**src/rtl/div_exec_unit.sv**
```systemverilog
// Iterative restoring divider behind the divide reservation station: queues issue packets,
// reads operands by tag, produces one quotient bit per cycle and pulses the DIV result bus.
module div_exec_unit #(
    parameter int DEPTH = 4,
    parameter int XLEN  = 32,
    parameter int ITER  = 32
) (
    input  logic            clk,
    input  logic            reset,
    input  logic [60:0]     issue_pkt,
    input  logic            exception_sig,
    input  logic            mret_sig,
    output logic [7:0]      rf_rs1_addr,
    input  logic [XLEN-1:0] rf_rs1_data,
    output logic [7:0]      rf_rs2_addr,
    input  logic [XLEN-1:0] rf_rs2_data,
    output logic            DIV_result_valid,
    output logic [7:0]      DIV_result_dest,
    output logic [XLEN-1:0] DIV_result_data,
    output logic [31:0]     DIV_result_PC,
    output logic            div_busy,
    output logic            div_ovf_err,
    output logic [1:0]      dbg_state_o
);

    localparam int PW = (DEPTH > 1) ? $clog2(DEPTH) : 1;
    localparam int CW = $clog2(ITER + 1);
    localparam logic [PW:0]     FULL_CNT = (PW+1)'(DEPTH);
    localparam logic [CW-1:0]   ITER_CNT = CW'(ITER);
    localparam logic [XLEN-1:0] SMIN     = {1'b1, {(XLEN-1){1'b0}}};

    typedef enum logic [1:0] {S_IDLE = 2'd0, S_CALC = 2'd1, S_DONE = 2'd2} state_t;

    state_t          state_q, state_d;
    logic [59:0]     fifo_q [DEPTH];
    logic [PW-1:0]   wr_ptr_q, wr_ptr_d, rd_ptr_q, rd_ptr_d;
    logic [PW:0]     count_q, count_d;
    logic            ovf_q, ovf_d;
    logic [XLEN-1:0] dvd_q, dvd_d, dsr_q, dsr_d, rem_q, rem_d, res_q, res_d;
    logic [CW-1:0]   cnt_q, cnt_d;
    logic [1:0]      op_q, op_d;
    logic            qneg_q, qneg_d, rneg_q, rneg_d;
    logic [7:0]      rd_q, rd_d;
    logic [31:0]     pc_q, pc_d;

    logic            flush, pop, push_req, push_ok;
    logic [59:0]     head;
    logic            h_sgn, div0, sovf;
    logic [XLEN-1:0] abs_a, abs_b;
    logic [XLEN:0]   rem_shift;
    logic [XLEN+1:0] diff;
    logic            qbit;
    logic [XLEN-1:0] rem_step, quo_step, q_fix, r_fix;
    logic            unused_aluop_hi;

    assign flush    = reset | exception_sig | mret_sig;
    assign head     = fifo_q[rd_ptr_q];
    assign pop      = (state_q == S_IDLE) && (count_q != '0) && !flush;
    assign push_req = issue_pkt[60] && !flush;
    // A full FIFO still accepts a push when the head leaves in the same cycle.
    assign push_ok  = push_req && ((count_q != FULL_CNT) || pop);

    assign rf_rs1_addr     = pop ? head[15:8] : 8'd0;
    assign rf_rs2_addr     = pop ? head[7:0]  : 8'd0;
    assign unused_aluop_hi = ^head[19:18];

    assign h_sgn = ~head[16];
    assign div0  = (rf_rs2_data == '0);
    assign sovf  = h_sgn && (rf_rs1_data == SMIN) && (rf_rs2_data == '1);
    assign abs_a = (h_sgn && rf_rs1_data[XLEN-1]) ? -rf_rs1_data : rf_rs1_data;
    assign abs_b = (h_sgn && rf_rs2_data[XLEN-1]) ? -rf_rs2_data : rf_rs2_data;

    // Partial remainder is one bit wider than the divisor so large unsigned divisors work.
    assign rem_shift = {rem_q, dvd_q[XLEN-1]};
    assign diff      = {1'b0, rem_shift} - {2'b00, dsr_q};
    assign qbit      = ~diff[XLEN+1];
    assign rem_step  = qbit ? diff[XLEN-1:0] : rem_shift[XLEN-1:0];
    assign quo_step  = {dvd_q[XLEN-2:0], qbit};
    assign q_fix     = qneg_q ? -quo_step : quo_step;
    assign r_fix     = rneg_q ? -rem_step : rem_step;

    always_comb begin
        state_d  = state_q;
        wr_ptr_d = wr_ptr_q;
        rd_ptr_d = rd_ptr_q;
        count_d  = count_q + (PW+1)'(push_ok) - (PW+1)'(pop);
        ovf_d    = ovf_q | (push_req & ~push_ok);
        dvd_d    = dvd_q;
        dsr_d    = dsr_q;
        rem_d    = rem_q;
        res_d    = res_q;
        cnt_d    = cnt_q;
        op_d     = op_q;
        qneg_d   = qneg_q;
        rneg_d   = rneg_q;
        rd_d     = rd_q;
        pc_d     = pc_q;
        if (push_ok) wr_ptr_d = wr_ptr_q + PW'(1);
        if (pop)     rd_ptr_d = rd_ptr_q + PW'(1);
        case (state_q)
            S_IDLE: begin
                if (pop) begin
                    pc_d   = head[59:28];
                    rd_d   = head[27:20];
                    op_d   = head[17:16];
                    qneg_d = h_sgn & (rf_rs1_data[XLEN-1] ^ rf_rs2_data[XLEN-1]);
                    rneg_d = h_sgn & rf_rs1_data[XLEN-1];
                    dvd_d  = abs_a;
                    dsr_d  = abs_b;
                    rem_d  = '0;
                    cnt_d  = ITER_CNT;
                    if (div0) begin
                        res_d   = head[17] ? rf_rs1_data : '1;
                        state_d = S_DONE;
                    end else if (sovf) begin
                        res_d   = head[17] ? '0 : SMIN;
                        state_d = S_DONE;
                    end else begin
                        state_d = S_CALC;
                    end
                end
            end
            S_CALC: begin
                rem_d = rem_step;
                dvd_d = quo_step;
                cnt_d = cnt_q - CW'(1);
                if (cnt_q == CW'(1)) begin
                    res_d   = op_q[1] ? r_fix : q_fix;
                    state_d = S_DONE;
                end
            end
            S_DONE:  state_d = S_IDLE;
            default: state_d = S_IDLE;
        endcase
        // Flush discards queued and in-flight work but keeps the sticky overflow flag.
        if (flush) begin
            state_d  = S_IDLE;
            wr_ptr_d = '0;
            rd_ptr_d = '0;
            count_d  = '0;
        end
    end

    always_ff @(posedge clk) begin
        if (reset) begin
            state_q  <= S_IDLE;
            wr_ptr_q <= '0;
            rd_ptr_q <= '0;
            count_q  <= '0;
            ovf_q    <= 1'b0;
            dvd_q    <= '0;
            dsr_q    <= '0;
            rem_q    <= '0;
            res_q    <= '0;
            cnt_q    <= '0;
            op_q     <= '0;
            qneg_q   <= 1'b0;
            rneg_q   <= 1'b0;
            rd_q     <= '0;
            pc_q     <= '0;
        end else begin
            state_q  <= state_d;
            wr_ptr_q <= wr_ptr_d;
            rd_ptr_q <= rd_ptr_d;
            count_q  <= count_d;
            ovf_q    <= ovf_d;
            dvd_q    <= dvd_d;
            dsr_q    <= dsr_d;
            rem_q    <= rem_d;
            res_q    <= res_d;
            cnt_q    <= cnt_d;
            op_q     <= op_d;
            qneg_q   <= qneg_d;
            rneg_q   <= rneg_d;
            rd_q     <= rd_d;
            pc_q     <= pc_d;
        end
    end

    always_ff @(posedge clk) begin
        if (push_ok) fifo_q[wr_ptr_q] <= issue_pkt[59:0];
    end

    assign DIV_result_valid = (state_q == S_DONE);
    assign DIV_result_dest  = DIV_result_valid ? rd_q  : 8'd0;
    assign DIV_result_data  = DIV_result_valid ? res_q : '0;
    assign DIV_result_PC    = DIV_result_valid ? pc_q  : 32'd0;
    assign div_busy         = (state_q != S_IDLE) || (count_q != '0);
    assign div_ovf_err      = ovf_q;
    assign dbg_state_o      = state_q;

endmodule

```
**config.mk**
```make
export PLATFORM = ihp-sg13g2
export DESIGN_NAME = div_exec_unit
export DESIGN_NICKNAME = d
export VERILOG_FILES = /design/src/rtl/div_exec_unit.sv
export SDC_FILE = /design/constraint.sdc
export NUM_CORES = 1
export LEC_CHECK = 0
export ABC_AREA = 1
export BUFFER_PORTS_ARGS = -buffer_cell sg13g2_buf_2
export CAP_MARGIN = 20
export CORE_MARGIN = 20
export CORE_UTILIZATION = 65
export DETAILED_ROUTE_END_ITERATION = 8
export PLACE_DENSITY = 0.95
export SETUP_SLACK_MARGIN = 0.02
export SLEW_MARGIN = 5
export SYNTH_ARGS = -nofsm -noshare
export SYNTH_HDL_FRONTEND = slang
export SYNTH_SLANG_ARGS = --single-unit
export TNS_END_PERCENT = 50
```
**constraint.sdc**
```tcl
create_clock -name clk -period 11.8 [get_ports clk]
set_input_delay 2.36 -clock clk [delete_from_list [all_inputs] [get_ports clk]]
set_output_delay 2.36 -clock clk [all_outputs]
set_load 0.02 [all_outputs]
```
**ihp-sg13g2_excerpts/config.mk**
```make
# Some lines of ihp-sg13g2/config.mk
# A value set with ?= is a default, which the design's own settings replace.
export DONT_USE_CELLS += \
sg13g2_lgcp_1 \
sg13g2_sighold \
sg13g2_slgcp_1 \
sg13g2_dfrbp_2
export MIN_ROUTING_LAYER    ?= Metal2
export MAX_ROUTING_LAYER    ?= Metal5
```
**ihp-sg13g2_excerpts/tech.lef**
```lef
# Some lines of ihp-sg13g2/lef/sg13g2_tech.lef
LAYER Metal2
  TYPE ROUTING ;
  DIRECTION VERTICAL ;
  PITCH 0.48 ;
  WIDTH 0.20 ;
END Metal2
LAYER Metal3
  TYPE ROUTING ;
  DIRECTION HORIZONTAL ;
  PITCH 0.42 ;
  WIDTH 0.20 ;
END Metal3
LAYER Metal4
  TYPE ROUTING ;
  DIRECTION VERTICAL ;
  PITCH 0.48 ;
  WIDTH 0.20 ;
END Metal4
LAYER Metal5
  TYPE ROUTING ;
  DIRECTION HORIZONTAL ;
  PITCH 0.42 ;
  WIDTH 0.20 ;
END Metal5
# Some lines of ihp-sg13g2/lef/sg13g2_stdcell.lef
SITE CoreSite
  CLASS CORE ;
  SIZE 0.48 BY 3.78 ;
END CoreSite
```
**ihp-sg13g2_excerpts/setRC.tcl**
```tcl
# Some lines of ihp-sg13g2/setRC.tcl
# Resistance in kohm and capacitance in pF, per um of wire. Final timing uses extracted values instead.
set_layer_rc -layer Metal2 -resistance 2.53519E-03 -capacitance 1.69121E-04
set_layer_rc -layer Metal3 -resistance 1.54329E-03 -capacitance 1.82832E-04
set_layer_rc -layer Metal4 -resistance 6.31424E-04 -capacitance 1.66454E-04
set_layer_rc -layer Metal5 -resistance 6.84051E-04 -capacitance 8.57431E-05
set_wire_rc -signal -resistance 2.07259E-03 -capacitance 1.73072E-04
set_wire_rc -clock -resistance 2.48603E-03 -capacitance 1.44812E-04
```
**ihp-sg13g2_excerpts/cells.lib**
```liberty
/* An excerpt, not the whole library; the values are those that the flow read. Cells: for some kinds
   of gate, the type with the most instances after synthesis of run 1. It also covers part of the
   worst setup path after synthesis of run 1. Some of that path's arcs have their delay table, with
   only the index points near the path's slews and loads. Further tables are examples, with their
   first few index points only. Other cells, attributes and tables are omitted. */
/* ihp-sg13g2/lib/sg13g2_stdcell_typ_1p20V_25C.lib */
library (sg13g2_stdcell_typ_1p20V_25C) {
  delay_model : table_lookup;
  capacitive_load_unit (1,pf);
  leakage_power_unit : "1pW";
  time_unit : "1ns";
  voltage_unit : "1V";
  nom_temperature : 25;
  nom_voltage : 1.2;
  operating_conditions (sg13g2_stdcell_typ_1p20V_25C) {
    process : 1;
    temperature : 25;
    voltage : 1.2;
  }
  power_lut_template (POWER_7x7ds1) {
    variable_1 : input_transition_time;
    variable_2 : total_output_net_capacitance;
  }
  lu_table_template (TIMING_DELAY_7x7ds1) {
    variable_1 : input_net_transition;
    variable_2 : total_output_net_capacitance;
  }
  power_lut_template (passive_POWER_7x1ds1) {
    variable_1 : input_transition_time;
  }
  cell (sg13g2_buf_1) {
    area : 7.2576;
    pin (X) {
      direction : "output";
      function : "A";
      timing () {
        related_pin : "A";
        timing_sense : positive_unate;
        timing_type : combinational;
        cell_rise (TIMING_DELAY_7x7ds1) {
          index_1 ("0.0186, 0.0966, 0.174");
          index_2 ("0.001, 0.0234");
          values ( \
            "0.0497009, 0.115315", \
            "0.0829743, 0.149228", \
            "0.103788, 0.170779" \
          );
        }
        cell_fall (TIMING_DELAY_7x7ds1) {
          index_1 ("0.0186, 0.0966, 0.174, 0.3294");
          index_2 ("0.0234, 0.039");
          values ( \
            "0.107891, 0.142774", \
            "0.142136, 0.177085", \
            "0.163464, 0.198522", \
            "0.194589, 0.229552" \
          );
        }
      }
    }
    pin (A) {
      direction : "input";
      capacitance : 0.00226339;
    }
  }
  cell (sg13g2_dfrbpq_1) {
    area : 48.9888;
    cell_leakage_power : 510.516;
    pin (Q) {
      direction : "output";
      function : "IQ";
    }
    pin (CLK) {
      direction : "input";
      capacitance : 0.00276968;
      internal_power () {
        rise_power (passive_POWER_7x1ds1) {
          index_1 ("0.0186, 0.0966, 0.174");
          values ( \
            "0.0110468, 0.0106605, 0.0106869" \
          );
        }
      }
    }
    pin (D) {
      direction : "input";
      capacitance : 0.00141962;
    }
    pin (RESET_B) {
      direction : "input";
      capacitance : 0.00508666;
    }
    ff (IQ,IQN) {
      clear : "RESET_B'";
      clocked_on : "CLK";
      next_state : "D";
    }
  }
  cell (sg13g2_inv_1) {
    area : 5.4432;
    pin (Y) {
      direction : "output";
      function : "!(A)";
      timing () {
        related_pin : "A";
        timing_sense : negative_unate;
        timing_type : combinational;
        cell_fall (TIMING_DELAY_7x7ds1) {
          index_1 ("0.0186, 0.0966, 0.174, 0.3294");
          index_2 ("0.001, 0.0234, 0.039");
          values ( \
            "0.0198838, 0.0721482, 0.106608", \
            "0.0396842, 0.11785, 0.155482", \
            "0.0504068, 0.151895, 0.196172", \
            "0.0639681, 0.20284, 0.259958" \
          );
        }
      }
    }
    pin (A) {
      direction : "input";
      capacitance : 0.00286745;
    }
  }
  cell (sg13g2_nand2_1) {
    area : 7.2576;
    cell_leakage_power : 81.2456;
    pin (Y) {
      direction : "output";
      function : "!(A*B)";
    }
    pin (A) {
      direction : "input";
      capacitance : 0.00288593;
    }
    pin (B) {
      direction : "input";
      capacitance : 0.00297812;
    }
  }
  cell (sg13g2_nor2_1) {
    area : 7.2576;
    pin (Y) {
      direction : "output";
      function : "!(A+B)";
      timing () {
        related_pin : "B";
        timing_sense : negative_unate;
        timing_type : combinational;
        cell_rise (TIMING_DELAY_7x7ds1) {
          index_1 ("0.0186, 0.0966, 0.174");
          index_2 ("0.001, 0.0234");
          values ( \
            "0.0354437, 0.167884", \
            "0.0583183, 0.203188", \
            "0.0706742, 0.236449" \
          );
        }
      }
    }
    pin (A) {
      direction : "input";
      capacitance : 0.00304068;
    }
    pin (B) {
      direction : "input";
      capacitance : 0.00291906;
    }
  }
  cell (sg13g2_nor3_1) {
    area : 9.072;
    pin (Y) {
      direction : "output";
      function : "!(A+B+C)";
      timing () {
        related_pin : "A";
        timing_sense : negative_unate;
        timing_type : combinational;
        cell_rise (TIMING_DELAY_7x7ds1) {
          index_1 ("0.0186, 0.0966");
          index_2 ("0.001, 0.0234");
          values ( \
            "0.0767666, 0.275602", \
            "0.10234, 0.302984" \
          );
        }
      }
    }
    pin (A) {
      direction : "input";
      capacitance : 0.00301098;
    }
    pin (B) {
      direction : "input";
      capacitance : 0.00302226;
    }
    pin (C) {
      direction : "input";
      capacitance : 0.00289876;
    }
  }
  cell (sg13g2_o21ai_1) {
    area : 9.072;
    cell_leakage_power : 126.64;
    pin (Y) {
      direction : "output";
      function : "!((A1+A2)*B1)";
      internal_power () {
        related_pin : "B1";
        rise_power (POWER_7x7ds1) {
          index_1 ("0.0186, 0.0966, 0.174");
          index_2 ("0.001, 0.0234");
          values ( \
            "0.00172614, 0.00224959", \
            "0.00156982, 0.00200902", \
            "0.00172095, 0.00186158" \
          );
        }
      }
    }
    pin (A1) {
      direction : "input";
      capacitance : 0.00337155;
    }
    pin (A2) {
      direction : "input";
      capacitance : 0.0033406;
    }
    pin (B1) {
      direction : "input";
      capacitance : 0.00320963;
    }
  }
}
```
* Cells and area after synthesis of run 1, for the excerpt's cell types
** Instances and area
- nand2_1 :: number 543, area 3940.9 um^2
- o21ai_1 :: number 522, area 4735.6 um^2
- dfrbpq_1 :: number 421, area 20624.3 um^2
- inv_1 :: number 357, area 1943.2 um^2
- nor2_1 :: number 262, area 1901.5 um^2
- buf_1 :: number 214, area 1553.1 um^2
- nor3_1 :: number 30, area 272.2 um^2
- types not in the excerpt (32) :: number 859, area 9493.7 um^2
- total :: number 3208, area 44464.5 um^2

* Slew, load and delay along the worst setup path after synthesis of run 1
Ideal clock, no wire load.
** Start of the path
- Path kind :: input-to-output
- Arrival at the input port :: 2.3600 ns
** Arc by arc
- nor3_1 :: arc A to Y, transitions fall to rise, input slew 0.0000 ns, fanout 2, load 0.0062 pF, cell delay 0.1169 ns
- inv_1 :: arc A to Y, transitions rise to fall, input slew 0.1154 ns, fanout 2, load 0.0051 pF, cell delay 0.0576 ns
- nor2_1 :: arc B to Y, transitions fall to rise, input slew 0.0398 ns, fanout 1, load 0.0029 pF, cell delay 0.0533 ns
- inv_1 :: arc A to Y, transitions rise to fall, input slew 0.0470 ns, fanout 2, load 0.0059 pF, cell delay 0.0405 ns
- nor2_1 :: arc B to Y, transitions fall to rise, input slew 0.0298 ns, fanout 1, load 0.0023 pF, cell delay 0.0465 ns
- buf_1 :: arc A to X, transitions rise to rise, input slew 0.0400 ns, fanout 7, load 0.0167 pF, cell delay 0.1049 ns
- inv_1 :: arc A to Y, transitions rise to fall, input slew 0.0773 ns, fanout 9, load 0.0254 pF, cell delay 0.1112 ns
- buf_1 :: arc A to X, transitions fall to fall, input slew 0.0908 ns, fanout 10, load 0.0293 pF, cell delay 0.1528 ns
- buf_1 :: arc A to X, transitions fall to fall, input slew 0.0978 ns, fanout 10, load 0.0307 pF, cell delay 0.1588 ns
- nor2_1 :: arc A to Y, transitions fall to rise, input slew 0.1020 ns, fanout 1, load 0.0200 pF, cell delay 0.1848 ns
** End of the path
- Arrival :: 3.3872 ns
- Data required time :: 9.4400 ns
- Path slack :: 6.0528 ns

==> results of run 1 <==
==> flip-flops by register name, indices dropped and copies added, names as in the netlist, named ones only <==
| name | cells |
|---|---|
| div_ovf_err | 1 |
| res_q | 32 |
| fifo_q | 232 |
| count_q | 3 |
| dsr_q | 32 |
| rem_q | 32 |
| qneg_q | 1 |
| op_q | 1 |
| rneg_q | 1 |
| pc_q | 32 |
| rd_ptr_q | 2 |
| dbg_state_o | 2 |
| rd_q | 8 |
| cnt_q | 6 |
| wr_ptr_q | 2 |
| dvd_q | 32 |
==> stage by stage <==
step                area (um^2)  worst slack, ps
CTS                       52000             5290
finish                    52000             5300
floorplan                 47500             6050
global route              52000             4950
global placement          49200             5180
detailed placement        49200             5000
==> tightest hold or removal path, stage by stage, from the launching register on <==
cell and delay (ps):
sg13g2_dfrbpq_1 170, sg13g2_nand2_1 40, sg13g2_o21ai_1 40
==> per-layer routing <==
metal	track usage, %	vias up	wire length, um
Metal1	-	11800	-
Metal2	37.7	10800	51200
Metal3	18.1	1463	36000
Metal4	1.64	23	10200
Metal5	0	-	156
==> final cells by class <==
class / instances / area share, %
timing repair buffer: 484 / 7.52
sequential: 421 / 39.7
clock buffer: 66 / 5.34
inverter: 373 / 4.05
multi-input combinational: 2166 / 37.5
tie: 421 / 5.88
==> cell families (layout without fill, tap and decap cells) <==
group	Yosys count	after routing	share of synthesized area, %
mux	16	16	0.653
flops	421	421	46.4
xor+xnor	106	106	3.46
simple gates	1094	1094	19.7
buf+inv	620	923	9.77
other cells	1	421	0.0163
compound gates	950	950	20.0
==> worst max path at each step <==
stage / endpoint / slack [ps] / startpoint
floorplan: rf_rs1_addr[4] / 6050 / reset
global placement: res_q[29] / 5180 / rf_rs2_data[0]
detailed placement: res_q[24] / 5000 / rf_rs2_data[0]
CTS: rf_rs2_addr[3] / 5290 / reset
global route: res_q[24] / 4950 / rf_rs2_data[0]
finish: res_q[24] / 5300 / rf_rs2_data[0]
==> layout by cell type (no fill, tap or decap), drive strengths merged, types with 27 or more instances in the layout <==
cell      n
tiehi   421
a22oi    27
nand3    73
inv     373
o21ai   522
dfrbpq  421
xnor2    86
buf     550
nand2b   30
nor3     41
a21oi   363
nor2    276
nor2b    42
nand2   590
==> where the power goes <==
part / internal (mW) / switching, mW
Combinational: 0.0737 / 0.143
Clock: 0.746 / 0.417
Sequential: 1.99 / 0.0163
Total: 2.81 / 0.577
==> Flow_metrics.wiki, run 1 <==
{| class="wikitable"
! Metric !! Value
|-
| Detailed Place HPWL || 71600 um
|-
| Hold Crit Depth || 2
|-
| Initial antenna violation count || 0
|-
| Path category of the worst min-delay check || reg2reg
|-
| Hold Worst Slack || 286 ps
|-
| Skew-Pair Late Insertion Delay || 360 ps
|-
| Clk sink count || 421
|-
| Netlist area before placement || 44500 um^2
|-
| Post-layout nets || 4058
|-
| Buffer and inverter count on the worst path || 17
|-
| Number of warnings printed during yosys synthesis || 1
|-
| Post-synthesis cell type with the largest combined area || sg13g2_dfrbpq_1
|-
| CTS clock-pin slew for the worst setup and hold paths || 30 ps
|-
| Category of the critical setup timing path || in2reg
|-
| Result of the run || finished clean
|-
| Fin Clk Skew || 18.2 ps
|-
| Pwr Total || 3.38 mW
|-
| Pin count of the biggest net entering global routing || 9
|-
| Count leader, synth || sg13g2_nand2_1
|-
| Clock tree from TritonCTS || done
|-
| Count of final max-slew check failures || 0
|-
| Remaining design rule violation count || 0
|-
| Number of inserted diodes || 0
|-
| Post-route minimum period || 6500 ps
|-
| Actual transition at the worst max-transition pin || 432 ps
|-
| Setup Total Neg Slack || 0 ps
|-
| GPL Wtd Cong || 0.528
|-
| Area added between synthesis and finish || 16.9%
|-
| Post-Synthesis Mean Instance Area || 13.9 um^2
|-
| Root buffer cell || sg13g2_buf_8
|-
| Max Cap Viol || 0
|-
| Start point of the worst min-delay path || fifo_q[2][31]
|-
| Final std cells w/o fill || 3931
|-
| Tightest slew margin relative to the limit || 82.8%
|-
| Die height || 302 um
|-
| Endpoint of the worst hold path || fifo_q[2][31]
|-
| Highest Clock Rate || 154 MHz
|-
| Die span in x || 302 um
|-
| Pins over their fanout limit || 0
|-
| Final worst-path cycle share || 55.1%
|-
| Area taken by multi-input logic gates || 19500 um^2
|-
| Via count of the first global-routing pass || 22500
|-
| Largest delay contributor family on the critical path || simple AND/OR/NAND/NOR gates
|-
| Arrival time at the worst endpoint || 6750 ps
|-
| First-pass GRT wire length || 152000 um
|-
| Power per cell area || 65.1 nW/um^2
|-
| Unrepaired setup endpoints after global routing || no
|-
| Setup Buffers After CTS || 0
|-
| Number of cells after detailed placement || 3865
|-
| Aggregate routed wire length || 97600 um
|-
| Count of state elements after synthesis || 421
|-
| Data required time at the worst endpoint || 12040 ps
|-
| Crit-path most repeated cell || sg13g2_inv_1
|-
| Sequential area share after synthesis || 46.4%
|-
| Htree depth || 3
|-
| Routed length per instance || 24.8 um
|-
| Fillers || 2693
|-
| Hold_buf cts || 0
|-
| Top-level I/O count || 222
|-
| Maximum clock path buffer count || 3
|-
| Drt initial violations || 1946
|-
| Layout cell share with drive strength beyond 1 || 9.87%
|-
| Input/output buffers || 219
|-
| Number of endpoints with negative hold slack in the final report || 0
|-
| Top area cells in the synthesized netlist || sg13g2_dfrbpq_1, sg13g2_o21ai_1, sg13g2_nand2_1
|-
| Most used DFF post-synth || sg13g2_dfrbpq_1
|-
| Total gr overflow || 0
|-
| Count of cell instances traversed by the critical path || 43
|-
| First-pass detailed-route iteration total || 5
|-
| Peak ir drop on the vdd network || 0.00182 V
|-
| Effective utilization at floorplan || 66.2%
|-
| Total clock buffers created by CTS || 62
|-
| Post-Synthesis Cells || 3208
|-
| Final setup vio count || 0
|-
| Via count || 24000
|-
| Leakage power of the design || 1300 nW
|-
| Most frequent cells after synthesis || sg13g2_nand2_1, sg13g2_o21ai_1, sg13g2_dfrbpq_1
|-
| Max incr delay on CP || 340 ps
|-
| Rows || 68
|-
| Largest fanout on the critical path || 8
|-
| Unique masters post-synth || 39
|-
| Cell with the biggest individual delay on the critical path || sg13g2_nand3_1
|-
| N_taps || 0
|-
| Worst Setup End Kind || flop
|-
| Count of instances resized after the clock tree is built || 0
|-
| Top-area cell type share of the netlist area || 46.4%
|-
| Critical R2R Capture || res_q[31]
|-
| Area of the core || 67100 um^2
|-
| Register-to-register path setup slack || 7250 ps
|-
| Drt via density || 6.10
|-
| Post-DRT Antenna Nets || 0
|-
| All-layer global routing usage || 13.8%
|-
| Sequential Area || 20600 um^2
|-
| Die Footprint || 90900 um^2
|-
| Final core occ || 77.4%
|-
| Reg-to-reg critical path startpoint || dvd_q[31]
|-
| Crit path launch type || input port
|-
| Cell count of the worst reg-to-reg path || 49
|}
Power figures use the tool's default switching activity.
==> run 2: changes to the inputs <==
Settings changed: CORE_UTILIZATION 65 to 60, PLACE_DENSITY 0.95 to 0.93.
Clock period 11.8 ns to 6.55 ns, I/O delays scaled along.
==> run 2 against run 1 <==
  * Via count down 1.4%
  * Worst hold slack better by 0.85 ps
  * Die area up 7.2%
  * Clock power up 82%
  * Register-to-register slack worse by 5300 ps
  * First-iteration DRC count down 16%
  * Sequential cell count unchanged
  * Combinational power up 78%
  * Cell count up 0.13%
  * Sequential power up 81%
  * Clock skew down 3.9 ps
==> Flow_metrics.wiki, run 2 (synthesis gave the netlist of run 1 again) <==
{| class="wikitable"
! Metric !! Value
|-
| Fillers || 3255
|-
| Highest Clock Rate || 186 MHz
|-
| Final worst-path cycle share || 81.9%
|-
| Routed length per instance || 24.5 um
|-
| Rows || 71
|-
| Total clock buffers created by CTS || 62
|-
| Tightest slew margin relative to the limit || 73.4%
|-
| Hold Crit Depth || 2
|-
| Top-level I/O count || 222
|-
| Input/output buffers || 219
|-
| First-pass detailed-route iteration total || 7
|-
| All-layer global routing usage || 12.5%
|-
| Count of instances resized after the clock tree is built || 0
|-
| Via count || 23700
|-
| Initial antenna violation count || 0
|-
| Clk sink count || 421
|-
| Number of endpoints with negative hold slack in the final report || 0
|-
| Count of final max-slew check failures || 0
|-
| Buffer and inverter count on the worst path || 16
|-
| Drt initial violations || 1641
|-
| Die Footprint || 97500 um^2
|-
| Via count of the first global-routing pass || 22200
|-
| Max incr delay on CP || 530 ps
|-
| CTS clock-pin slew for the worst setup and hold paths || 30 ps
|-
| Crit path launch type || input port
|-
| Root buffer cell || sg13g2_buf_8
|-
| GPL Wtd Cong || 0.513
|-
| Effective utilization at floorplan || 61.0%
|-
| Endpoint of the worst hold path || fifo_q[0][28]
|-
| Power per cell area || 117 nW/um^2
|-
| Number of inserted diodes || 0
|-
| Die height || 312 um
|-
| N_taps || 0
|-
| Switching power || 1.04 mW
|-
| Peak ir drop on the vdd network || 0.00451 V
|-
| Reg-to-reg critical path startpoint || dvd_q[31]
|-
| Area added between synthesis and finish || 16.9%
|-
| Layout cell share with drive strength beyond 1 || 9.86%
|-
| Final core occ || 71.3%
|-
| Post-layout nets || 4063
|-
| Actual transition at the worst max-transition pin || 666 ps
|-
| Category of the critical setup timing path || in2reg
|-
| Path category of the worst min-delay check || reg2reg
|-
| Clock tree from TritonCTS || done
|-
| Maximum clock path buffer count || 3
|-
| Arrival time at the worst endpoint || 5550 ps
|-
| Detailed Place HPWL || 73000 um
|-
| Leakage power of the design || 1640 nW
|-
| Remaining design rule violation count || 0
|-
| Final std cells w/o fill || 3936
|-
| Max FFs per register || 232
|-
| Result of the run || finished clean
|-
| Critical R2R Capture || res_q[31]
|-
| Hold Worst Slack || 287 ps
|-
| Die span in x || 312 um
|-
| Number of cells after detailed placement || 3870
|-
| Commonest non-fill, non-tap cells in the layout || sg13g2_nand2_1, sg13g2_o21ai_1, sg13g2_dfrbpq_1, sg13g2_tiehi, sg13g2_inv_1
|-
| Reg with most FFs || fifo_q
|-
| Largest fanout on the critical path || 8
|-
| Htree depth || 3
|-
| Setup Total Neg Slack || 0 ps
|-
| Internal power || 5.06 mW
|-
| Cell with the biggest individual delay on the critical path || sg13g2_nand3_1
|-
| Share of power burned in the clock network || 34.5%
|-
| Combinational share of power || 6.3%
|-
| Fraction of power spent switching nets || 17.1%
|-
| Fin Clk Skew || 14.3 ps
|-
| Worst Setup End Kind || flop
|-
| Post-placement setup slack || 784 ps
|-
| Setup Buffers After CTS || 0
|-
| Register-to-register path setup slack || 1970 ps
|-
| Unrepaired setup endpoints after global routing || no
|-
| Crit-path most repeated cell || sg13g2_inv_1
|-
| First-pass GRT wire length || 149000 um
|-
| Total gr overflow || 0
|-
| Drt via density || 6.01
|-
| Cell count of the worst reg-to-reg path || 49
|-
| Start point of the worst min-delay path || fifo_q[0][28]
|-
| Most frequent standard cell in the layout excluding fill and tap cells || sg13g2_nand2_1
|-
| Pin count of the biggest net entering global routing || 9
|-
| Largest delay contributor family on the critical path || simple AND/OR/NAND/NOR gates
|-
| Final setup vio count || 0
|-
| Area of the core || 72900 um^2
|-
| Hold_buf cts || 0
|-
| Post-route minimum period || 5360 ps
|-
| Max Cap Viol || 0
|-
| Register share of total power || 59.1%
|-
| Aggregate routed wire length || 96400 um
|-
| Pins over their fanout limit || 0
|-
| Final worst slack || 1190 ps
|-
| Post-DRT Antenna Nets || 0
|-
| Data required time at the worst endpoint || 6740 ps
|-
| Skew-Pair Late Insertion Delay || 360 ps
|}
## run 2: cell count changes in the layout (fill, tap and decap cells not counted), sizes merged
cell,before,now
buf,550,555
## run 2: how the worst max path moves through the flow
stage / endpoint / cells past startpoint / startpoint / slack (ps)
final: res_q[4] / 41 / rf_rs2_data[1] / 1190
after global routing: res_q[4] / 41 / rf_rs2_data[1] / 720
after floorplan: res_q[19] / 42 / rf_rs2_data[0] / 1990
after global placement: res_q[5] / 41 / rf_rs2_data[1] / 930
after detailed placement: res_q[4] / 41 / rf_rs2_data[1] / 780
after CTS: res_q[4] / 41 / rf_rs2_data[1] / 1180
## run 2: power by group through the flow
stage / Combinational [mW] / Clock (mW) / Sequential, mW
4_1_cts: 0.375 / 2.11 / 3.61
3_5_place_dp: 0.368 / 0 / 3.63
5_1_grt: 0.429 / 2.19 / 3.61
3_3_place_gp: 0.356 / 0 / 3.63
6_report: 0.387 / 2.11 / 3.61
2_1_floorplan: 0.271 / 0 / 3.62
## run 2: metal layers
| metal | global-route usage (%) | vias up | wire (um) | share of wire, % |
|---|---|---|---|---|
| Metal2 | 34.3 | 10700 | 51500 | 53 |
| Metal3 | 16.8 | 1187 | 36800 | 38 |
| Metal1 | - | 11800 | - | - |
| Metal5 | 0 | - | 17 | 0.018 |
| Metal4 | 0.779 | 6 | 7990 | 8.3 |
## run 2: worst reg2reg max path: cells and delay by family, from the launching register on
kind            cells  stage delay [ps]
compound gates      2              220
flops               1              220
buf+inv             1              210
simple gates       46             3780
## run 2: cell type report
class / instances / area [um^2] / share of cell area (%)
tie: 421 / 3060 / 5.88
multi-input combinational: 2166 / 19500 / 37.5
sequential: 421 / 20600 / 39.7
timing repair buffer: 489 / 3950 / 7.59
clock buffer: 66 / 2780 / 5.34
inverter: 373 / 2100 / 4.05
## run 2: per-stage QoR
step	power [mW]	instance area [um^2]
after floorplan	3.90	47500
after global placement	3.99	49200
after detailed placement	4.00	49200
after CTS	6.09	52000
after global routing	6.23	52000
final	6.10	52000
==> run 3: changes to the inputs <==
Clock period 6.55 ns to 5.42 ns, I/O delays scaled along.
==> run 3 against run 2 <==
  * Cell count up 0.13%
  * Clock skew down 0.91 ps
  * Utilization up 0.085 points
==> Flow_metrics.wiki, run 3 (synthesis gave the netlist of run 1 again) <==
{| class="wikitable"
! Metric !! Value
|-
| Category of the critical setup timing path || in2reg
|-
| Total placed instance area || 49300 um^2
|-
| Die span in x || 312 um
|-
| Share of power burned in the clock network || 34.3%
|-
| Area added between synthesis and finish || 17.1%
|-
| Layout cell share with drive strength beyond 1 || 9.97%
|-
| Number of cells after detailed placement || 3875
|-
| Commonest non-fill, non-tap cells in the layout || sg13g2_nand2_1, sg13g2_o21ai_1, sg13g2_dfrbpq_1, sg13g2_tiehi, sg13g2_inv_1
|-
| Leakage power of the design || 1630 nW
|-
| Detailed Place HPWL || 72600 um
|-
| Setup Total Neg Slack || 0 ps
|-
| Top-level I/O count || 222
|-
| Arrival time at the worst endpoint || 4930 ps
|-
| Post-route minimum period || 4730 ps
|-
| Metal4 Routed Length || 7010 um
|-
| Total gr overflow || 0
|-
| Maximum clock path buffer count || 3
|-
| Routed length per instance || 23.9 um
|-
| Remaining design rule violation count || 0
|-
| CTS clock-pin slew for the worst setup and hold paths || 30 ps
|-
| Largest fanout on the critical path || 8
|-
| Initial antenna violation count || 0
|-
| Max Cap Viol || 0
|-
| Unrepaired setup endpoints after global routing || no
|-
| Count of instances resized after the clock tree is built || 0
|-
| Internal power || 6.11 mW
|-
| Register-to-register path setup slack || 860 ps
|-
| Reg with most FFs || fifo_q
|-
| All-layer global routing usage || 12.3%
|-
| Effective utilization at floorplan || 61.0%
|-
| Area of the core || 72900 um^2
|-
| Final worst-path cycle share || 87.2%
|-
| Hold_buf cts || 0
|-
| Max incr delay on CP || 240 ps
|-
| Max FFs per register || 232
|-
| GPL Wtd Cong || 0.515
|-
| Result of the run || finished clean
|-
| Via count of the first global-routing pass || 21900
|-
| Post-DRT Antenna Nets || 0
|-
| Skew-Pair Late Insertion Delay || 350 ps
|-
| Pin count of the biggest net entering global routing || 9
|-
| Number of inserted diodes || 0
|-
| Power per cell area || 141 nW/um^2
|-
| Crit-path most repeated cell || sg13g2_inv_1
|-
| N_taps || 0
|-
| Number of endpoints with negative hold slack in the final report || 0
|-
| Final std cells w/o fill || 3941
|-
| Actual transition at the worst max-transition pin || 638 ps
|-
| Worst Setup End Kind || flop
|-
| First-pass GRT wire length || 147000 um
|-
| Peak ir drop on the vdd network || 0.00417 V
|-
| Root buffer cell || sg13g2_buf_8
|-
| Final setup vio count || 0
|-
| Area of all placed cells without fillers || 52100 um^2
|-
| Highest Clock Rate || 212 MHz
|-
| Drt via density || 5.90
|-
| Crit path launch type || input port
|-
| Wire length on Metal2 || 51500 um
|-
| Data required time at the worst endpoint || 5620 ps
|-
| Count of final max-slew check failures || 0
|-
| Input/output buffers || 219
|-
| Tightest slew margin relative to the limit || 74.5%
|-
| Register share of total power || 59.4%
|-
| Total clock buffers created by CTS || 62
|-
| Fin Clk Skew || 13.4 ps
|-
| Aggregate routed wire length || 94200 um
|-
| Routed wire length on Metal3 || 35600 um
|-
| Htree depth || 3
|-
| Cell with the biggest individual delay on the critical path || sg13g2_nand2_1
|-
| Post-layout nets || 4068
|-
| Most frequent standard cell in the layout excluding fill and tap cells || sg13g2_nand2_1
|-
| First-pass detailed-route iteration total || 5
|-
| Switching power || 1.22 mW
|-
| Via count || 23300
|-
| Clock tree from TritonCTS || done
|-
| Fraction of power spent switching nets || 16.7%
|-
| Clk sink count || 421
|-
| Drt initial violations || 1494
|-
| Pins over their fanout limit || 0
|-
| Die height || 312 um
|-
| Setup Buffers After CTS || 0
|-
| Combinational share of power || 6.3%
|-
| Die Footprint || 97500 um^2
|-
| Path category of the worst min-delay check || reg2reg
|-
| Hold Worst Slack || 287 ps
|-
| Rows || 71
|}
run 3: cell count changes in the layout (fill, tap and decap cells not counted), sizes merged:
cell / delta
buf: +5
run 3: path summary, 6_finish.rpt:
path | to | from | cells after the start
max | res_q[7] | rf_rs2_data[1] | 41
min reg2reg | fifo_q[3][9] | fifo_q[3][9] | 2
max reg2reg | res_q[31] | dvd_q[31] | 49
min | fifo_q[3][9] | fifo_q[3][9] | 2
run 3: area by class of cell:
class                   instances  area [um^2]
tie cells                     421         3060
flip-flops and latches        421        20600
multi-input cells            2166        19500
repair buffers                494         4010
inverters                     373         2100
clock buffers                  66         2780
fillers                      3255        20900
run 3: critical path, delay by kind of cell:
family / cells / cell delay, ps
simple gates: 24 / 2580
buf+inv: 15 / 1020
compound gates: 2 / 240
run 3: per-layer routing:
| metal | global-route usage, % | share of wire, % |
|---|---|---|
| Metal5 | 0 | 0.085 |
| Metal2 | 33.6 | 55 |
| Metal3 | 16.7 | 38 |
| Metal4 | 0.766 | 7.4 |
run 3: metrics by stage:
stage | setup slack, ps | util, % | total power, mW
after floorplan | 1090 | - | 4.71
after global placement | 426 | 67.6 | 4.82
after detailed placement | 330 | 67.6 | 4.84
after CTS | 690 | 71.4 | 7.33
after global routing | 200 | 71.4 | 7.51
final | 693 | 71.4 | 7.34
run 3: power groups by stage:
stage	Sequential (mW)	Combinational, mW	Clock (mW)
final	4.36	0.462	2.51
after global routing	4.36	0.513	2.63
after CTS	4.36	0.450	2.52
after detailed placement	4.39	0.442	0
after global placement	4.39	0.428	0
after floorplan	4.38	0.327	0
